`src/rtl/gpio_ctrl.sv`:
```
// gpio_ctrl: Wishbone GPIO register block with per-pin edge interrupts.
// Ports: clk_i/rst_ni (sync low), wb_* slave, gpio_dat_o/gpio_dir_o/gpio_in_i bank, irq_o.
module gpio_ctrl #(
   parameter int NUM_PINS = 8
) (
   input  logic                clk_i,
   input  logic                rst_ni,
   input  logic                wb_cyc_i,
   input  logic                wb_stb_i,
   input  logic                wb_we_i,
   input  logic [4:0]          wb_adr_i,
   input  logic [3:0]          wb_sel_i,
   input  logic [31:0]         wb_dat_i,
   output logic [31:0]         wb_dat_o,
   output logic                wb_ack_o,
   output logic [NUM_PINS-1:0] gpio_dat_o,
   output logic [NUM_PINS-1:0] gpio_dir_o,
   input  logic [NUM_PINS-1:0] gpio_in_i,
   output logic                irq_o
);

   localparam int W = NUM_PINS;

   typedef enum logic [2:0] {
      A_DAT  = 3'd0,
      A_DIR  = 3'd1,
      A_IN   = 3'd2,
      A_IE   = 3'd3,
      A_EDGE = 3'd4,
      A_IP   = 3'd5,
      A_RS6  = 3'd6,
      A_RS7  = 3'd7
   } addr_e;

   // register file
   logic [W-1:0] r_dat;
   logic [W-1:0] r_dir;
   logic [W-1:0] r_ie;
   logic [W-1:0] r_edge;
   logic [W-1:0] r_ip;

   // input synchronizer and edge history
   logic [W-1:0] r_s1;
   logic [W-1:0] r_s2;
   logic [W-1:0] r_s3;
   logic [1:0]   r_arm;

   // bus response
   logic         r_ack;
   logic [31:0]  r_rdata;

   // decode
   addr_e        w_addr;
   logic         w_req;
   logic         w_wr;
   logic [31:0]  w_bmask;
   logic [W-1:0] w_wmask;
   logic [W-1:0] w_wdata;
   logic [31:0]  w_rdata;

   // event path
   logic         w_armed;
   logic [W-1:0] w_rise;
   logic [W-1:0] w_fall;
   logic [W-1:0] w_evt;
   logic [W-1:0] w_ip_clr;
   logic [W-1:0] w_ip_nxt;

   logic         w_unused;

   function automatic logic [W-1:0] merge(
      input logic [W-1:0] old,
      input logic [W-1:0] d,
      input logic [W-1:0] m
   );
      return (old & ~m) | (d & m);
   endfunction

   assign w_addr  = addr_e'(wb_adr_i[4:2]);
   // ack in flight blocks a new request: one ack per two cycles
   assign w_req   = wb_cyc_i & wb_stb_i & ~r_ack;
   assign w_wr    = w_req & wb_we_i;

   assign w_bmask = {{8{wb_sel_i[3]}}, {8{wb_sel_i[2]}},
                     {8{wb_sel_i[1]}}, {8{wb_sel_i[0]}}};
   assign w_wmask = w_bmask[W-1:0];
   assign w_wdata = wb_dat_i[W-1:0];

   // bits outside the pin range and the byte offset are not decoded
   assign w_unused = ^{wb_adr_i[1:0], wb_dat_i, w_bmask};

   // ---------------- edge detection ----------------

   assign w_armed = (r_arm == 2'd3);
   assign w_rise  = r_s2 & ~r_s3;
   assign w_fall  = ~r_s2 & r_s3;
   assign w_evt   = w_armed ?
                    ((r_edge & w_rise) | (~r_edge & w_fall)) :
                    '0;

   assign w_ip_clr = (w_wr && w_addr == A_IP) ?
                     (w_wdata & w_wmask) : '0;

   // new events are OR-ed after the clear so a coincident set wins
   assign w_ip_nxt = (r_ip & ~w_ip_clr) | w_evt;

   // ---------------- read mux ----------------

   always_comb begin
      w_rdata = '0;
      case (w_addr)
         A_DAT:   w_rdata[W-1:0] = r_dat;
         A_DIR:   w_rdata[W-1:0] = r_dir;
         A_IN:    w_rdata[W-1:0] = r_s2;
         A_IE:    w_rdata[W-1:0] = r_ie;
         A_EDGE:  w_rdata[W-1:0] = r_edge;
         A_IP:    w_rdata[W-1:0] = r_ip;
         default: w_rdata = '0;
      endcase
   end

   // ---------------- bus response ----------------

   always_ff @(posedge clk_i) begin
      if (!rst_ni) begin
         r_ack   <= 1'b0;
         r_rdata <= '0;
      end else begin
         r_ack <= w_req;
         if (w_req) begin
            r_rdata <= w_rdata;
         end
      end
   end

   // ---------------- writable registers ----------------

   always_ff @(posedge clk_i) begin
      if (!rst_ni) begin
         r_dat  <= '0;
         r_dir  <= '0;
         r_ie   <= '0;
         r_edge <= '0;
      end else if (w_wr) begin
         case (w_addr)
            A_DAT:  r_dat  <= merge(r_dat, w_wdata, w_wmask);
            A_DIR:  r_dir  <= merge(r_dir, w_wdata, w_wmask);
            A_IE:   r_ie   <= merge(r_ie, w_wdata, w_wmask);
            A_EDGE: r_edge <= merge(r_edge, w_wdata, w_wmask);
            default: ;
         endcase
      end
   end

   // ---------------- input path and pending flags ----------------

   always_ff @(posedge clk_i) begin
      if (!rst_ni) begin
         r_s1  <= '0;
         r_s2  <= '0;
         r_s3  <= '0;
         r_arm <= 2'd0;
         r_ip  <= '0;
      end else begin
         r_s1 <= gpio_in_i;
         r_s2 <= r_s1;
         r_s3 <= r_s2;
         // hold off events until the sync chain has filled
         if (!w_armed) begin
            r_arm <= r_arm + 2'd1;
         end
         r_ip <= w_ip_nxt;
      end
   end

   assign wb_ack_o   = r_ack;
   assign wb_dat_o   = r_rdata;
   assign gpio_dat_o = r_dat;
   assign gpio_dir_o = r_dir;
   assign irq_o      = |(r_ip & r_ie);

endmodule

```
`config.mk`:
```
export PLATFORM = ihp-sg13g2
export DESIGN_NAME = gpio_ctrl
export DESIGN_NICKNAME = d
export VERILOG_FILES = /design/src/rtl/gpio_ctrl.sv
export SDC_FILE = /design/constraint.sdc
export NUM_CORES = 1
export LEC_CHECK = 0
export BUFFER_PORTS_ARGS = -buffer_cell sg13g2_buf_2
export CAP_MARGIN = 20
export CORE_MARGIN = 24
export CORE_UTILIZATION = 50
export CTS_BUF_LIST = sg13g2_buf_2
export CTS_CLUSTER_DIAMETER = 60
export DETAILED_ROUTE_END_ITERATION = 7
export GPL_ROUTABILITY_DRIVEN = 0
export MAX_ROUTING_LAYER = Metal4
export PLACE_DENSITY = 0.77
export RECOVER_POWER = 50
export SLEW_MARGIN = 20
export SYNTH_ARGS = -nofsm -noshare
export SYNTH_HDL_FRONTEND = slang
export SYNTH_SLANG_ARGS = --single-unit
```
`constraint.sdc`:
```
create_clock -name clk_i -period 2.2 [get_ports clk_i]
set_input_delay 0.11 -clock clk_i [delete_from_list [all_inputs] [get_ports clk_i]]
set_output_delay 0.11 -clock clk_i [all_outputs]
set_load 0.05 [all_outputs]
```
* Word-level counts from Yosys, hierarchy flattened *
Cells that the tools add are included.

storage, ports and cells
  register bits after elaboration = 75
  bits of input ports = 54
  output and inout bits = 50
  word-level logic and storage cells = 54

operators by class
  $add $sub $neg = 1
  eq/ne operators = 6
  muxes and demuxes = 3
  bitwise operators = 26
  reduce and logical (&&, ||, !) cells = 7

operators by type and width
  kind                                                              count
  8-bit AND                                                         11
  8-bit OR                                                          6
  8-bit case mux with 6 select lines                                1
  8-bit inverter                                                    5
  8-bit two-way mux                                                 2
  2-bit AND reduction                                               4
  8-bit OR reduction                                                1
  3-bit by 2-bit == test with 1-bit output (second input constant)  2
  3-bit == test (second input constant)                             2
  1-bit AND                                                         3
  3-bit by 1-bit == test with 1-bit output (second input constant)  1
  3-bit zero test                                                   1
  2-bit by 1-bit adder with 2-bit output (second input constant)    1
  2-bit == test (second input constant)                             1
  1-bit logical AND                                                 1
  1-bit inverter                                                    1

* Depth between registers and ports, before layout *
  depth in word-level cells = 8
  gate-level depth with buffers = 6
  depth with buffers taken out = 4

* Worst setup path after synthesis *
No wires, ideal clock.

  kind = register to register
  start = register r_ack (netlist: wb_ack_o)
  end = register r_dir[0] (netlist: gpio_dir_o[0])
  setup time = 0.117 ns
  arrival time = 1.290 ns
  required time = 2.083 ns
  path slack = 0.792 ns
  stages on the path, launching flop included = 6
  path buffers = 1
  clock period less this slack = 1.408 ns
  path through = dfrbpq_1 -> nand3b_1 -> buf_4 -> nor4_2 -> mux2_1 -> and2_1

on the way
  cells in the longest elaborated chain, start to end = 4

RTL lines
  item                                  line  text
  from (decl)                           49    logic r_ack;
  from (signal assigned)                129   r_ack <= w_req;
  1-bit inverter                        81    assign w_req = wb_cyc_i & wb_stb_i & ~r_ack;
  1-bit AND                             81
  1-bit AND                             82    assign w_wr = w_req & wb_we_i;
  2-bit AND reduction (no source line)  -
  to (signal assigned)                  147   A_DIR: r_dir <= merge(r_dir, w_wdata, w_wmask);
  to (decl)                             37    logic [W-1:0] r_dir;

Every way passes these cells.
A chain may end at the register's enable or synchronous reset.

* Final worst setup path *
  start = register r_ack (netlist: wb_ack_o)
  end = register r_edge[1]

on the way
  cells in the longest elaborated chain, start to end = 4

RTL lines
  item                                  line  text
  1-bit inverter                        81
  1-bit AND                             81
  1-bit AND                             82
  2-bit AND reduction (no source line)  -
  to (signal assigned)                  149   A_EDGE: r_edge <= merge(r_edge, w_wdata, w_wmask);
  to (decl)                             39    logic [W-1:0] r_edge;

Every way passes these cells.

==> impl_metrics.json <==
{
  "status": "finished, violations left",
  "failed_checks": "max-fanout violations",
  "core_um2": 12600,
  "syn-cell-area_um2": 6660,
  "tightest_slew_ns": 0.432,
  "place_hpwl_um": 9770,
  "min_period_over_period_pct": 73.5,
  "max_stage_delay_ns": 0.31,
  "nets": 567,
  "total_leakage_power_uw": 0.322,
  "rows": 29,
  "cts_sinks": 75,
  "die_w_um": 163,
  "antennaDiodeCount": 0,
  "avgSynthCellArea_um2": 19.0,
  "maxSlewViolCount": 0,
  "ys.flop_type": "dfrbpq_1",
  "final_layout_size_suffix_gt1_share_pct": 9.30,
  "min_period_ns": 1.62,
  "cp-start-kind": "flop",
  "fin_total_pwr_uw": 2520,
  "start_util_pct": 52.7,
  "numPortBuffers": 50,
  "tap_cells": 0,
  "clock.fmax_mhz": 618,
  "drv_cap": 0,
  "grt_pass1_vias": 2920,
  "drc": 0,
  "num_io_pins": 104,
  "final_util_pct": 63.4,
  "r2r_slack_ns": 0.58,
  "htree_levels": 4,
  "final_area_um2": 8010,
  "hp-class": "in2reg",
  "ys_types": 24,
  "path_cells": "nand3b_1 > buf_1 > nor4_2 > buf_1 > mux2_1 > and2_1",
  "hold_violations": 0,
  "route.final.wire_length_um": 12400,
  "drv_fanout": 1,
  "numCtsBuffers": 17,
  "first_pass_iters": 4,
  "die_area_um2": 26700,
  "cts_buffer_depth": 2,
  "crit_path_top_delay_cell": "buf_1",
  "tns_ns": 0,
  "synth_cells": 351,
  "skew_ns": 0.0178,
  "critPathKind": "reg2reg",
  "drtIter0Drc": 164,
  "overflow": 0,
  "critPathTopFamily": "buffers and inverters",
  "end_kind": "flop",
  "dp_slack_ns": 0.613,
  "setup_viol": 0,
  "vias_per_cell": 5.21,
  "yosysWarnings": 1,
  "cts_tree": "built",
  "route.antenna.remaining_nets": 0,
  "worst-path-buf-inv": 2,
  "placed_area_um2": 7690,
  "fin_ws_ns": 0.583,
  "ys_ff_latch": 75,
  "antenna_found_initial": 0,
  "crit_required_ns": 2.42,
  "clk_pin_slew_ns": 0.06,
  "cts_resized": 0,
  "syn2layout_area_growth_pct": 20.4,
  "critPathMostFrequentCell": "buf_1",
  "rsz0062_at_grt": "no",
  "clock_latency_ns": 0.33,
  "grt_max_degree": 17,
  "via_count": 2688,
  "relSlewSlack_pct": 82.8,
  "clockRootBuffer": "buf_2",
  "die_h_um": 163,
  "routedWlPerCell_um": 24.1,
  "layout_common_cells": "dfrbpq_1 (75), tiehi (75), and2_1 (61)",
  "powerDensity_nw_per_um2": 315,
  "grt_first_pass_wirelength_um": 19500,
  "peakVddDrop_mv": 5.14,
  "grt_usage_pct": 9.20,
  "yosysSeqAreaShare_pct": 55.2,
  "crit_arrival_ns": 1.83,
  "path_max_fanout": 8
}
-- registers in the layout, indices dropped and copies added (netlist names), 8 cells and up --
name        flops
gpio_dat_o      8
gpio_dir_o      8
r_edge          8
r_ie            8
r_ip            8
r_s1            8
r_s2            8
r_s3            8
wb_dat_o        8
-- what timing repair did --
| item | in CTS | in global routing |
|---|---|---|
| hold buffers | 8 | 3 |
| endpoints found under the hold margin | 8 | 3 |
| setup buffers | 0 | 0 |
-- kinds of logic after synthesis --
kind of cell           synth area share [%]
muxes                                  13.4
and+or+nand+nor                        16.4
buffers and inverters                  4.74
DFF                                    55.2
other                                 0.218
AOI/OAI and AO/OA                      10.1
-- through the flow --
step           cells  hold WS (ns)
5_1_grt          516        0.0113
6_report         516        0.0453
3_3_place_gp     483         0.250
3_5_place_dp     483         0.252
2_1_floorplan    448         0.201
4_1_cts          513        0.0218
-- final cells by class --
type                            instances  area, µm²
Clock buffer                           17        154
Clock inverter                          5       27.2
Fill cell                             655       4620
Inverter                                3       16.3
Multi-Input combinational cell        231       2650
Sequential cell                        75       3670
Tie cell                               99        719
Timing Repair Buffer                   86        771
-- worst paths after layout --
kind,from,to,cells after the start
max,wb_ack_o,r_edge[1],6
max reg2reg,wb_ack_o,r_edge[1],6
min reg2reg,r_s1[7],r_s2[7],1
min,wb_dat_i[6],r_ip[6],3
-- per-layer routing --
metal   part of all wire, %  track usage (%)  wire, µm  vias to the layer above
Metal5                    0                -         0                        -
Metal4                  2.3                0       289                        0
Metal3                   47             11.2      5870                       40
Metal2                   51             15.9      6290                     1173
Metal1                    -                -         -                     1475
-- synthesized netlist by cell type (all sizes together) (3+ instances only) --
| cell type | number | area share, % |
|---|---|---|
| a221oi | 5 | 1.1 |
| a21oi | 15 | 2.0 |
| buf | 40 | 4.5 |
| inv | 3 | 0.25 |
| a22oi | 15 | 2.4 |
| nand2b | 7 | 0.95 |
| nand2 | 12 | 1.3 |
| dfrbpq | 75 | 55 |
| and2 | 61 | 8.3 |
| nand3 | 4 | 0.55 |
| nor2b | 10 | 1.4 |
| nor4 | 5 | 1.6 |
| o21ai | 22 | 3.0 |
| nor2 | 14 | 1.5 |
| mux2 | 49 | 13 |
| a21o | 8 | 1.5 |
-- worst min-delay path, delay by kind of cell --
family,cells,cell delay [ns]
compound gates,2,0.15
buf+inv,1,0.08
-- power breakdown --
group          total [µW]  internal, µW  switching (µW)
Sequential           1880          1870            11.7
Combinational         195          59.1             136
Clock                 450           157             293
(Power assumes the default switching activity.)
